<file path="src/rtl/cute_sel_pkg.sv">
// Shared definitions for the demux_seq block: bank width, the ten legal
// destination codes, the scan FSM state type and the index-to-code helper.
package cute_sel_pkg;

   localparam int NUM_OUT = 10;

   // Legal destination codes, listed in index (and scan) order.
   localparam logic [3:0] CODE_0 = 4'b0000;
   localparam logic [3:0] CODE_1 = 4'b0001;
   localparam logic [3:0] CODE_2 = 4'b0010;
   localparam logic [3:0] CODE_3 = 4'b0011;
   localparam logic [3:0] CODE_4 = 4'b0100;
   localparam logic [3:0] CODE_5 = 4'b0101;
   localparam logic [3:0] CODE_6 = 4'b0110;
   localparam logic [3:0] CODE_7 = 4'b0111;
   localparam logic [3:0] CODE_8 = 4'b1101;
   localparam logic [3:0] CODE_9 = 4'b1110;

   localparam logic [3:0] LAST_IDX = 4'd9;

   typedef enum logic [1:0] {
      ST_IDLE = 2'd0,
      ST_SCAN = 2'd1,
      ST_DONE = 2'd2
   } state_e;

   // Index -> legal code; out-of-range indices map to the idle code.
   function automatic logic [3:0] code_of(input logic [3:0] idx);
      logic [3:0] c;
      case (idx)
         4'd0:    c = CODE_0;
         4'd1:    c = CODE_1;
         4'd2:    c = CODE_2;
         4'd3:    c = CODE_3;
         4'd4:    c = CODE_4;
         4'd5:    c = CODE_5;
         4'd6:    c = CODE_6;
         4'd7:    c = CODE_7;
         4'd8:    c = CODE_8;
         4'd9:    c = CODE_9;
         default: c = CODE_0;
      endcase
      return c;
   endfunction

endpackage

</file>
<file path="src/rtl/demux_seq_if.sv">
// Bus bundle for demux_seq.
// Inputs: din, sel[3:0], wr_en, start, clr. Outputs: otp[9:0], sel_out[3:0],
// busy, done, err, parity. master = driver side, slave = the demux block.
interface demux_seq_if;
   import cute_sel_pkg::*;

   logic               din;
   logic [3:0]         sel;
   logic               wr_en;
   logic               start;
   logic               clr;
   logic [NUM_OUT-1:0] otp;
   logic [3:0]         sel_out;
   logic               busy;
   logic               done;
   logic               err;
   logic               parity;

   modport master (
      output din, sel, wr_en, start, clr,
      input  otp, sel_out, busy, done, err, parity
   );

   modport slave (
      input  din, sel, wr_en, start, clr,
      output otp, sel_out, busy, done, err, parity
   );

endinterface

</file>
<file path="src/rtl/sel_decode.sv">
// Maps a 4-bit destination code to {legal, index}.
// Ports: code[3:0] in; legal out (1 = code is one of the ten legal codes);
// index[3:0] out (0..9 for legal codes, 0 otherwise).
module sel_decode
   import cute_sel_pkg::*;
(
   input  logic [3:0] code,
   output logic       legal,
   output logic [3:0] index
);

   always_comb begin
      legal = 1'b1;
      index = 4'd0;
      case (code)
         CODE_0:  index = 4'd0;
         CODE_1:  index = 4'd1;
         CODE_2:  index = 4'd2;
         CODE_3:  index = 4'd3;
         CODE_4:  index = 4'd4;
         CODE_5:  index = 4'd5;
         CODE_6:  index = 4'd6;
         CODE_7:  index = 4'd7;
         CODE_8:  index = 4'd8;
         CODE_9:  index = 4'd9;
         default: legal = 1'b0;
      endcase
   end

endmodule

</file>
<file path="src/rtl/demux_seq.sv">
// 1:10 sequential demux: manual coded writes into a registered bank, or an
// automatic 10-step scan that captures din once per destination.
// Ports: clk, rst_n (async, active-low), bus (demux_seq_if.slave).
// Option: define DEMUX_SEQ_PARITY_EN for a registered parity of the bank.
module demux_seq
   import cute_sel_pkg::*;
(
   input  logic        clk,
   input  logic        rst_n,
   demux_seq_if.slave  bus
);

   state_e             state;
   state_e             state_nx;
   logic [3:0]         idx;
   logic [3:0]         idx_nx;
   logic [NUM_OUT-1:0] otp_q;
   logic [NUM_OUT-1:0] otp_nx;
   logic               err_q;
   logic               err_nx;
   logic               wr_legal;
   logic [3:0]         wr_idx;

   sel_decode u_dec (
      .code  (bus.sel),
      .legal (wr_legal),
      .index (wr_idx)
   );

   always_comb begin
      state_nx = state;
      idx_nx   = idx;
      otp_nx   = otp_q;
      err_nx   = err_q;
      case (state)
         ST_IDLE: begin
            // start wins; a same-cycle write is dropped
            if (bus.start) begin
               state_nx = ST_SCAN;
               idx_nx   = 4'd0;
            end else if (bus.wr_en) begin
               if (wr_legal) otp_nx[wr_idx] = bus.din;
               else          err_nx         = 1'b1;
            end
         end
         ST_SCAN: begin
            otp_nx[idx] = bus.din;
            if (idx == LAST_IDX) begin
               state_nx = ST_DONE;
               idx_nx   = 4'd0;
            end else begin
               idx_nx = idx + 4'd1;
            end
         end
         ST_DONE: begin
            state_nx = ST_IDLE;
         end
         default: begin
            state_nx = ST_IDLE;
            idx_nx   = 4'd0;
         end
      endcase
      // clear overrides any write/capture but leaves the FSM running
      if (bus.clr) begin
         otp_nx = '0;
         err_nx = 1'b0;
      end
   end

   always_ff @(posedge clk or negedge rst_n) begin
      if (!rst_n) begin
         state <= ST_IDLE;
         idx   <= 4'd0;
         otp_q <= '0;
         err_q <= 1'b0;
      end else begin
         state <= state_nx;
         idx   <= idx_nx;
         otp_q <= otp_nx;
         err_q <= err_nx;
      end
   end

   assign bus.otp     = otp_q;
   assign bus.err     = err_q;
   assign bus.busy    = (state == ST_SCAN);
   assign bus.done    = (state == ST_DONE);
   assign bus.sel_out = (state == ST_SCAN) ? code_of(idx) : 4'b0000;

`ifdef DEMUX_SEQ_PARITY_EN
   // Registered from the next bank value so it lines up with otp.
   logic par_q;

   always_ff @(posedge clk or negedge rst_n) begin
      if (!rst_n) par_q <= 1'b0;
      else        par_q <= ^otp_nx;
   end

   assign bus.parity = par_q;
`else
   assign bus.parity = 1'b0;
`endif

endmodule

</file>
<file path="src/flat_wrapper.sv">
// flat-port wrapper written by rule: the top's interface ports become plain ports
module demux_seq_flat import cute_sel_pkg::*;
  (clk, rst_n, bus_din, bus_sel, bus_wr_en, bus_start, bus_clr, bus_otp, bus_sel_out, bus_busy, bus_done, bus_err, bus_parity);
  demux_seq_if bus_i ();
  input  logic clk;
  input  logic rst_n;
  input wire logic [$bits(bus_i.din)-1:0] bus_din;
  input wire logic [$bits(bus_i.sel)-1:0] bus_sel;
  input wire logic [$bits(bus_i.wr_en)-1:0] bus_wr_en;
  input wire logic [$bits(bus_i.start)-1:0] bus_start;
  input wire logic [$bits(bus_i.clr)-1:0] bus_clr;
  output wire logic [$bits(bus_i.otp)-1:0] bus_otp;
  output wire logic [$bits(bus_i.sel_out)-1:0] bus_sel_out;
  output wire logic [$bits(bus_i.busy)-1:0] bus_busy;
  output wire logic [$bits(bus_i.done)-1:0] bus_done;
  output wire logic [$bits(bus_i.err)-1:0] bus_err;
  output wire logic [$bits(bus_i.parity)-1:0] bus_parity;
  assign bus_i.din = bus_din;
  assign bus_i.sel = bus_sel;
  assign bus_i.wr_en = bus_wr_en;
  assign bus_i.start = bus_start;
  assign bus_i.clr = bus_clr;
  assign bus_otp = bus_i.otp;
  assign bus_sel_out = bus_i.sel_out;
  assign bus_busy = bus_i.busy;
  assign bus_done = bus_i.done;
  assign bus_err = bus_i.err;
  assign bus_parity = bus_i.parity;
  demux_seq u_core (.clk(clk), .rst_n(rst_n), .bus(bus_i));
endmodule
</file>
<file path="config.mk">
export PLATFORM = asap7
export DESIGN_NAME = demux_seq_flat
export DESIGN_NICKNAME = d
export VERILOG_FILES = /design/src/rtl/cute_sel_pkg.sv /design/src/rtl/demux_seq_if.sv /design/src/rtl/sel_decode.sv /design/src/rtl/demux_seq.sv /design/src/flat_wrapper.sv
export SDC_FILE = /design/constraint.sdc
export NUM_CORES = 1
export LEC_CHECK = 0
export BUFFER_PORTS_ARGS = -buffer_cell BUFx2_ASAP7_75t_R
export CELL_PAD_IN_SITES_DETAIL_PLACEMENT = 1
export CELL_PAD_IN_SITES_GLOBAL_PLACEMENT = 2
export CORE_ASPECT_RATIO = 0.75
export CORE_MARGIN = 1.2
export CORE_UTILIZATION = 31
export CORNER = TC
export DETAILED_ROUTE_END_ITERATION = 16
export PLACE_DENSITY_LB_ADDON = 0.1
export SYNTH_ARGS = -nofsm -noshare
export SYNTH_HDL_FRONTEND = slang
export SYNTH_SLANG_ARGS = --single-unit
</file>
<file path="constraint.sdc">
# times in ps, capacitances in fF
create_clock -name clk -period 240 [get_ports clk]
set_input_delay 48 -clock clk [delete_from_list [all_inputs] [get_ports clk]]
set_output_delay 48 -clock clk [all_outputs]
set_load 1 [all_outputs]
</file>
==> impl_metrics.env, run 1 <==
export IMPL_cts_sinks=17
export IMPL_area_delta_synth_final_pct=43.4
export IMPL_yosysUniqueCellTypes=29
export IMPL_drv_cap=0
export IMPL_syn_inst=140
export IMPL_max_freq_mhz=3510
export IMPL_post_route_period_util_pct=119
export IMPL_crit_path_end_kind="output pin"
export IMPL_ir_worst_vdd_mv=5.86
export IMPL_synth_seq_cells=17
export IMPL_crit_top_cell="INVx4"
export IMPL_setup_violations=16
export IMPL_ant_nets=0
export IMPL_clkLatencyLatePin_ps=47
export IMPL_syn_cell_area_um2=17.6
export IMPL_yosysSeqAreaShare_pct=36.7
export IMPL_yosysWarnings=1
export IMPL_rows=23
export IMPL_layout_drive_gt1_share_pct=47.4
export IMPL_path_buf_inv=4
export IMPL_cpLargestDelayFamily="flip-flops"
export IMPL_p_total_w=0.000564
export IMPL_r2r_slack_ps=-28
export IMPL_maxSlewViolCount=0
export IMPL_max_slew_margin_pct=74.6
export IMPL_rr_worst_depth=9
export IMPL_die_x_um=11.1
export IMPL_post_synth_cell_area_avg_um2=0.125
export IMPL_core_area_um2=53.7
export IMPL_worst_pin_slew_ps=81.4
export IMPL_antenna_cells=0
export IMPL_dr_total_vias=1607
export IMPL_cp_slowest_cell="DFFASRHQNx1"
export IMPL_drc=0
export IMPL_worst_endpoint_required_ps=192
export IMPL_rsz0062_at_grt="yes"
export IMPL_power_per_cell_area_nw_per_um2=22400
export IMPL_globalRouteTotalUtil_pct=6.22
export IMPL_cts_buffers=3
export IMPL_vias_per_cell=6.20
export IMPL_initial_core_util_pct=32.7
export IMPL_rr_startpoint="u_core.state[0]"
export IMPL_m3_length_um=221
export IMPL_min_path_type="primary input to async pin"
export IMPL_die_area_um2=98.9
export IMPL_finalCriticalPeriod_ps=285
export IMPL_critical_path_class="flip-flop to output pin"
export IMPL_max_stage_delay_ps=74
export IMPL_clk_path_buf_depth=2
export IMPL_final_net_count=224
export IMPL_grt_max_degree=18
export IMPL_hpwl_um=366
export IMPL_cp_startpoint="u_core.state[0]"
export IMPL_routedLengthm2_um=220
export IMPL_globalplace_congestion=0.537
export IMPL_portBuffers=26
export IMPL_cp_cell_sequence="INVx4, NAND2x2, INVx4, BUFx6f, AND3x1, AO21x1, BUFx3"
export IMPL_first_pass_iters=3
export IMPL_fin_tns_setup_ps=-372
export IMPL_final_common_cell="BUFx3"
export IMPL_root_buffer="BUFx2"
export IMPL_r2r_end="u_core.bus.otp[1]"
export IMPL_m4_length_um=38
export IMPL_grt_pass1_wl_um=788
export IMPL_cts_tree="done"
export IMPL_finalWorstSetupSlack_ps=-45.2
export IMPL_io_pins=28
export IMPL_final_cell_mix="BUFx3, BUFx2, INVx1"
export IMPL_cts_htree_levels=1
export IMPL_violations="setup timing"
export IMPL_skew_ps=4.68
export IMPL_hold_viol=0
export IMPL_drt_iter0_markers=36
export IMPL_p_leak_nw=22.9
export IMPL_cts_hold_buf=0
export IMPL_cp_start_kind="flip-flop"
export IMPL_path_max_fanout=6
export IMPL_wl_um=495
export IMPL_path_clk_slew_ps=34
export IMPL_grt_ovfl_total=0
export IMPL_fp_dieH_um=8.92
export IMPL_grt_pass1_vias=1595
export IMPL_status="finished with violations"
export IMPL_wl_per_cell_um=1.91
export IMPL_crit_arrival_ps=237
[area by class of cell]
class | instances | area [um2]
well taps | 46 | 1.34
inverters | 26 | 1.30
multi-input cells | 88 | 9.35
repair buffers | 60 | 5.67
fillers | 388 | 28.5
tie cells | 18 | 0.787
clock buffers | 4 | 0.292
flip-flops and latches | 17 | 6.44
[per-stage QoR]
step                util, %  std cells  instance area (um2)  hold slack (ps)  worst slack, ps
floorplan                 -        156                 18.3             26.8            -29.0
global placement       42.6        240                 22.9             58.2            -18.1
detailed placement     42.6        240                 22.9             59.8            -21.2
CTS                    46.3        256                 24.9             4.68            -50.2
global route           46.9        259                 25.2             5.12            -54.2
finish                 46.9        259                 25.2             4.67            -45.2
[timing repair]
item,CTS,global route
pin swaps,7,8
setup buffers,11,5
endpoints found under the setup margin,15,17
gates cloned,1,0
gates resized for setup,21,3
[per-layer routing]
| metal | track usage, % | part of all wire [%] |
|---|---|---|
| M2 | 14.7 | 44 |
| M3 | 12.0 | 45 |
| M4 | 2.22 | 7.7 |
| M5 | 1.22 | 3.0 |
| M6 | 0 | 0 |
| M7 | 0 | 0 |
[where the power goes]
group / switching, W / internal [W] / total (W)
Clock: 0.0000286 / 0.0000170 / 0.0000456
Combinational: 0.000174 / 0.000223 / 0.000397
Sequential: 0.0000169 / 0.000105 / 0.000121
Total: 0.000219 / 0.000345 / 0.000564
[worst register-to-register path, stage by stage, from the launching register on]
cell,delay [ps]
DFFASRHQNx1,74
INVx4,18
NAND2x2,20
INVx4,9
BUFx6f,17
BUFx3,22
BUFx6f,19
AO32x1,32
AO21x1,22
OA211x2,34
[state kept, by name, summed over array words and instances (netlist names)]
name	flops
u_core.idx	4
u_core.bus.otp	10
u_core.state	2
u_core.bus.err	1
[how the worst max path moves through the flow]
stage / slack [ps] / end / cells past startpoint
floorplan: -29 / u_core.bus.otp[9] / 7
global placement: -18 / u_core.bus.otp[8] / 7
detailed placement: -21 / u_core.bus.otp[5] / 7
CTS: -50 / bus_sel_out[0] / 7
global route: -54 / bus_sel_out[0] / 7
finish: -45 / bus_sel_out[0] / 7
[cell usage after synthesis, drive strengths merged]
cell type	n	share of area [%]
AND2	6	3.0
DFFASRHQN	17	37
AO21	15	7.5
XOR2	2	1.8
OR2	2	1.0
AND3	6	3.0
AND4	3	1.7
AO32	8	5.3
OR3	3	1.5
INV	26	7.0
OR4	2	1.2
NAND3	1	0.91
OA211	12	8.0
AND5	3	3.0
AOI21	2	1.3
NAND2	9	4.8
AOI211	1	1.0
OA21	6	3.5
TIELO	1	0.25
TIEHI	1	0.25
BUF	7	3.7
NOR2	6	3.0
OAI21	1	0.66
[kinds of logic after synthesis]
kind of cell	Yosys count	synth area share, %
AOI/OAI and AO/OA	45	27.2
other	2	0.498
DFF	17	36.7
xor gates and xnor gates	2	1.83
buffers and inverters	33	10.6
and+or+nand+nor	41	23.1
Power figures use the tool's default switching activity.
==> run 2: changes to the inputs <==
==> constraint.sdc (replaced) <==
# times in ps, capacitances in fF
create_clock -name clk -period 248 [get_ports clk]
set_input_delay 49.6 -clock clk [delete_from_list [all_inputs] [get_ports clk]]
set_output_delay 49.6 -clock clk [all_outputs]
set_load 1 [all_outputs]
==> run 2 against run 1 <==
Global-route usage increased by 0.20 points; via count increased by 4.5%; clock skew decreased by 1.1 ps; worst setup slack improved by 1.1 ps; combinational power about the same; the run still ends with setup timing unresolved; non-clock buffer count increased by 7; sequential power about the same; sequential share of layout area decreased by 0.57 points; sequential cell count unchanged; critical path type unchanged.
==> impl_metrics.env, run 2 (synthesized netlist as in run 1, its figures left out) <==
export IMPL_status="finished with violations"
export IMPL_violations="setup timing"
export IMPL_path_clk_slew_ps=32
export IMPL_antenna_cells=0
export IMPL_ir_worst_vdd_mv=4.56
export IMPL_grt_pass1_vias=1554
export IMPL_hold_viol=0
export IMPL_worst_endpoint_required_ps=198
export IMPL_cp_slowest_cell="DFFASRHQNx1"
export IMPL_crit_path_end_kind="output pin"
export IMPL_max_stage_delay_ps=78
export IMPL_path_max_fanout=5
export IMPL_finalCriticalPeriod_ps=292
export IMPL_globalplace_congestion=0.541
export IMPL_die_area_um2=98.9
export IMPL_globalRouteTotalUtil_pct=6.42
export IMPL_drt_iter0_markers=30
export IMPL_cts_htree_levels=1
export IMPL_portBuffers=26
export IMPL_max_freq_mhz=3420
export IMPL_cts_sinks=17
export IMPL_hold_slack_ps=6.99
export IMPL_area_delta_synth_final_pct=46.7
export IMPL_clk_path_buf_depth=2
export IMPL_drc=0
export IMPL_core_area_um2=53.7
export IMPL_crit_top_cell="INVx4"
export IMPL_root_buffer="BUFx2"
export IMPL_cts_buffers=3
export IMPL_maxSlewViolCount=0
export IMPL_dr_total_vias=1680
export IMPL_critical_path_class="flip-flop to output pin"
export IMPL_fp_dieH_um=8.92
export IMPL_setup_violations=17
export IMPL_io_pins=28
export IMPL_cpLargestDelayFamily="flip-flops"
export IMPL_grt_pass1_wl_um=802
export IMPL_final_net_count=231
export IMPL_cts_tree="done"
export IMPL_max_slew_margin_pct=74.6
export IMPL_final_cell_mix="BUFx3, BUFx2, INVx1"
export IMPL_rsz0062_at_grt="yes"
export IMPL_power_per_cell_area_nw_per_um2=21700
export IMPL_final_area_um2=25.7
export IMPL_cp_cell_sequence="INVx4, NAND2x2, INVx4, BUFx6f, AND3x1, AO21x1, BUFx3"
export IMPL_use_m3_pct=12.2
export IMPL_rows=23
export IMPL_min_path_type="primary input to async pin"
export IMPL_initial_core_util_pct=32.7
export IMPL_p_leak_nw=24.1
export IMPL_final_common_cell="BUFx3"
export IMPL_wl_per_cell_um=1.90
export IMPL_first_pass_iters=4
export IMPL_vias_per_cell=6.32
export IMPL_use_m2_pct=15.4
export IMPL_clkLatencyLatePin_ps=46
export IMPL_die_x_um=11.1
export IMPL_hpwl_um=361
export IMPL_placed_area_um2=22.5
export IMPL_grt_ovfl_total=0
export IMPL_path_buf_inv=4
export IMPL_post_route_period_util_pct=118
export IMPL_crit_arrival_ps=243
export IMPL_wl_um=505
export IMPL_cp_start_kind="flip-flop"
export IMPL_top_usage_layer="M2"
export IMPL_layout_drive_gt1_share_pct=49.5
export IMPL_largest_register_ffs=10
export IMPL_drv_cap=0
export IMPL_finalWorstSetupSlack_ps=-44.1
export IMPL_cts_hold_buf=0
export IMPL_m4_usage_pct=2.02
export IMPL_worst_pin_slew_ps=81.4
export IMPL_skew_ps=3.62
export IMPL_ant_nets=0
export IMPL_grt_max_degree=18
-- run 2: cell types whose count changed in the layout (fill, tap and decap cells not counted), sizes merged --
cell / change
BUF: +7
-- run 2: path summary, 6_finish.rpt --
path | startpoint | end | slack [ps] | depth (start not counted)
setup / recovery | u_core.state[0] | bus_sel_out[0] | -44 | 7
hold / removal | rst_n | u_core.state[1] | 7 | 1
setup reg to reg | u_core.state[0] | u_core.bus.otp[1] | -32 | 10
hold reg to reg | u_core.bus.err | u_core.bus.err | 58 | 1
max in group asynchronous | rst_n | u_core.bus.otp[4] | 218 | 1
min in group clk | bus_clr | u_core.bus.err | 13 | 2
-- run 2: cell type report --
| type | count | area, um2 |
|---|---|---|
| tie cells | 18 | 0.787 |
| multi-input cells | 88 | 9.30 |
| repair buffers | 67 | 6.30 |
| well taps | 46 | 1.34 |
| flip-flops and latches | 17 | 6.44 |
| fillers | 380 | 27.9 |
| inverters | 26 | 1.28 |
| clock buffers | 4 | 0.292 |
-- run 2: worst reg2reg max path: cells and delay by family, from the launching register on --
| family | cells | stage delay (ps) |
|---|---|---|
| DFF | 1 | 76 |
| buffers and inverters | 6 | 97 |
| AOI/OAI and AO/OA | 3 | 89 |
| and+or+nand+nor | 1 | 18 |
-- run 2: repair_timing --
item | 4_1_cts | 5_1_grt
setup endpoints to repair | 14 | 17
cloned | 1 | 0
setup buffers | 17 | 8
hold endpoints to repair | 0 | 0
pin swaps | 16 | 13
resized for setup | 20 | 10
-- run 2: metal layers --
layer  share of wire (%)  wire length [um]  vias up
M7                     0                 0        -
M1                     -                 -      629
M4                   8.3                42       19
M2                    43               219      937
M5                   2.6                13        0
M6                     0                 0        0
M3                    46               230       95
-- run 2: where the power goes --
group	switching, W	leakage (nW)	internal [W]
combinational	0.000169	21.2	0.000228
clock	0.0000269	0.273	0.0000165
sequential	0.0000171	2.63	0.000101
-- run 2: stage by stage --
stage | setup slack [ps] | util [%] | power (W) | setup TNS [ps] | std cells
after CTS | -44.1 | 46.4 | 0.000536 | -374 | 259
after floorplan | -21.0 | - | 0.000340 | -158 | 156
after detailed placement | -19.3 | 42.0 | 0.000433 | -147 | 238
after global routing | -54.8 | 48.0 | 0.000586 | -590 | 266
final | -44.1 | 48.0 | 0.000559 | -455 | 266
after global placement | -15.5 | 42.0 | 0.000430 | -120 | 238
==> run 3: changes to the inputs <==
--- a/config.mk
+++ b/config.mk
@@ -17,3 +17,4 @@
 export SYNTH_ARGS = -nofsm -noshare
 export SYNTH_HDL_FRONTEND = slang
 export SYNTH_SLANG_ARGS = --single-unit
+export TNS_END_PERCENT = 1
==> run 3 against run 2 <==
The run still ends with setup timing unresolved; combinational power down 14%; clock power down 2%; non-clock buffer count is 19 lower; register-to-register slack improved by 6 ps; largest power group unchanged; core utilization down 3.9 points; sequential share of layout area rose by 2.2 points; global-route usage shrank 0.30 points; sequential power hardly changed; hold slack got worse by 0.051 ps; sequential cell count is the same.
==> impl_metrics.env, run 3 (synthesized netlist as in run 1, its figures left out) <==
export IMPL_status="finished with violations"
export IMPL_violations="setup timing"
export IMPL_min_path_type="primary input to async pin"
export IMPL_area_delta_synth_final_pct=34.6
export IMPL_grt_pass1_wl_um=766
export IMPL_rsz0062_at_grt="yes"
export IMPL_fin_tns_setup_ps=-335
export IMPL_crit_path_end_kind="output pin"
export IMPL_final_common_cell="BUFx2"
export IMPL_antenna_cells=0
export IMPL_cts_tree="done"
export IMPL_wl_um=467
export IMPL_core_area_um2=53.7
export IMPL_root_buffer="BUFx2"
export IMPL_path_max_fanout=6
export IMPL_globalplace_congestion=0.539
export IMPL_grt_ovfl_total=0
export IMPL_drt_iter0_markers=28
export IMPL_clkLatencyLatePin_ps=46
export IMPL_ir_worst_vdd_mv=4.08
export IMPL_final_net_count=212
export IMPL_cts_sinks=17
export IMPL_rows=23
export IMPL_ant_nets=0
export IMPL_cp_start_kind="flip-flop"
export IMPL_crit_arrival_ps=232
export IMPL_cts_buffers=3
export IMPL_die_area_um2=98.9
export IMPL_layout_drive_gt1_share_pct=42.3
export IMPL_portBuffers=26
export IMPL_power_per_cell_area_nw_per_um2=21200
export IMPL_finalCriticalPeriod_ps=282
export IMPL_die_x_um=11.1
export IMPL_max_slew_margin_pct=75.1
export IMPL_io_pins=28
export IMPL_post_route_period_util_pct=114
export IMPL_skew_ps=3.59
export IMPL_dr_total_vias=1546
export IMPL_final_cell_mix="BUFx2, INVx1, BUFx3"
export IMPL_worst_endpoint_required_ps=198
export IMPL_max_freq_mhz=3550
export IMPL_initial_core_util_pct=32.7
export IMPL_regArea_um2=6.44
export IMPL_p_leak_nw=20.0
export IMPL_hpwl_um=360
export IMPL_multi_input_area_um2=9.21
export IMPL_post_route_util_pct=44.0
export IMPL_placedCellCount=234
export IMPL_hold_viol=0
export IMPL_setup_violations=16
export IMPL_path_clk_slew_ps=30
export IMPL_cts_hold_buf=0
export IMPL_globalRouteTotalUtil_pct=6.12
export IMPL_largest_register_ffs=10
export IMPL_fp_dieH_um=8.92
export IMPL_worst_pin_slew_ps=79.6
export IMPL_cts_htree_levels=1
export IMPL_wl_per_cell_um=1.89
export IMPL_fillers=375
export IMPL_critical_path_class="flip-flop to output pin"
export IMPL_grt_max_degree=19
export IMPL_clk_path_buf_depth=2
export IMPL_maxSlewViolCount=0
export IMPL_first_pass_iters=4
export IMPL_finalWorstSetupSlack_ps=-34.1
export IMPL_grt_pass1_vias=1542
export IMPL_drc=0
export IMPL_hold_slack_ps=6.94
export IMPL_fin_cells=247
export IMPL_vias_per_cell=6.26
export IMPL_drv_cap=0
-- run 3: cell type report --
| class | count | share of cell area (%) |
|---|---|---|
| timing repair buffer | 48 | 18.3 |
| sequential | 17 | 27.3 |
| tie | 18 | 3.33 |
| multi-input combinational | 88 | 39.0 |
| clock buffer | 4 | 1.23 |
| inverter | 26 | 5.24 |
| tap | 46 | 5.68 |
-- run 3: timing repair --
item,CTS,global route
pin swaps,5,2
gates resized for setup,6,7
endpoints found under the setup margin,14,16
setup buffers,8,1
cloned,0,0
-- run 3: report_power, final --
part           switching, W  internal (W)   total, W
clock             0.0000260     0.0000165  0.0000424
sequential        0.0000144      0.000101   0.000116
combinational      0.000157      0.000185   0.000342
-- run 3: final timing paths --
kind                                 start           endpoint  slack (ps)  cells past startpoint
setup / recovery           u_core.state[0]     bus_sel_out[2]         -34                      4
hold / removal                       rst_n     u_core.bus.err           7                      1
setup reg to reg           u_core.state[1]  u_core.bus.otp[7]         -26                      7
hold reg to reg             u_core.bus.err     u_core.bus.err          56                      1
max in group asynchronous            rst_n  u_core.bus.otp[4]         218                      1
min in group clk                   bus_clr     u_core.bus.err          12                      2
-- run 3: critical path, stage by stage, from the launching register on --
cell	delay, ps
DFFASRHQNx1	77
INVx4	20
AND5x2	48
OR2x2	23
BUFx3	17
-- run 3: layer usage --
metal  GRT usage [%]  vias to the layer above  wire [um]
M1                 -                      591          -
M2              13.5                      849        187
M3              12.4                       88        220
M4              1.98                       18         40
M5              1.74                        0         18
M6                 0                        0          0
M7                 0                        -          0
-- run 3: metrics by stage --
stage               power, W  area [um2]  setup slack [ps]
finish              0.000500        23.6             -34.1
floorplan           0.000340        18.3             -21.0
global placement    0.000420        22.2             -3.16
detailed placement  0.000424        22.2             -5.43
CTS                 0.000492        23.3             -33.4
global route        0.000525        23.6             -42.5
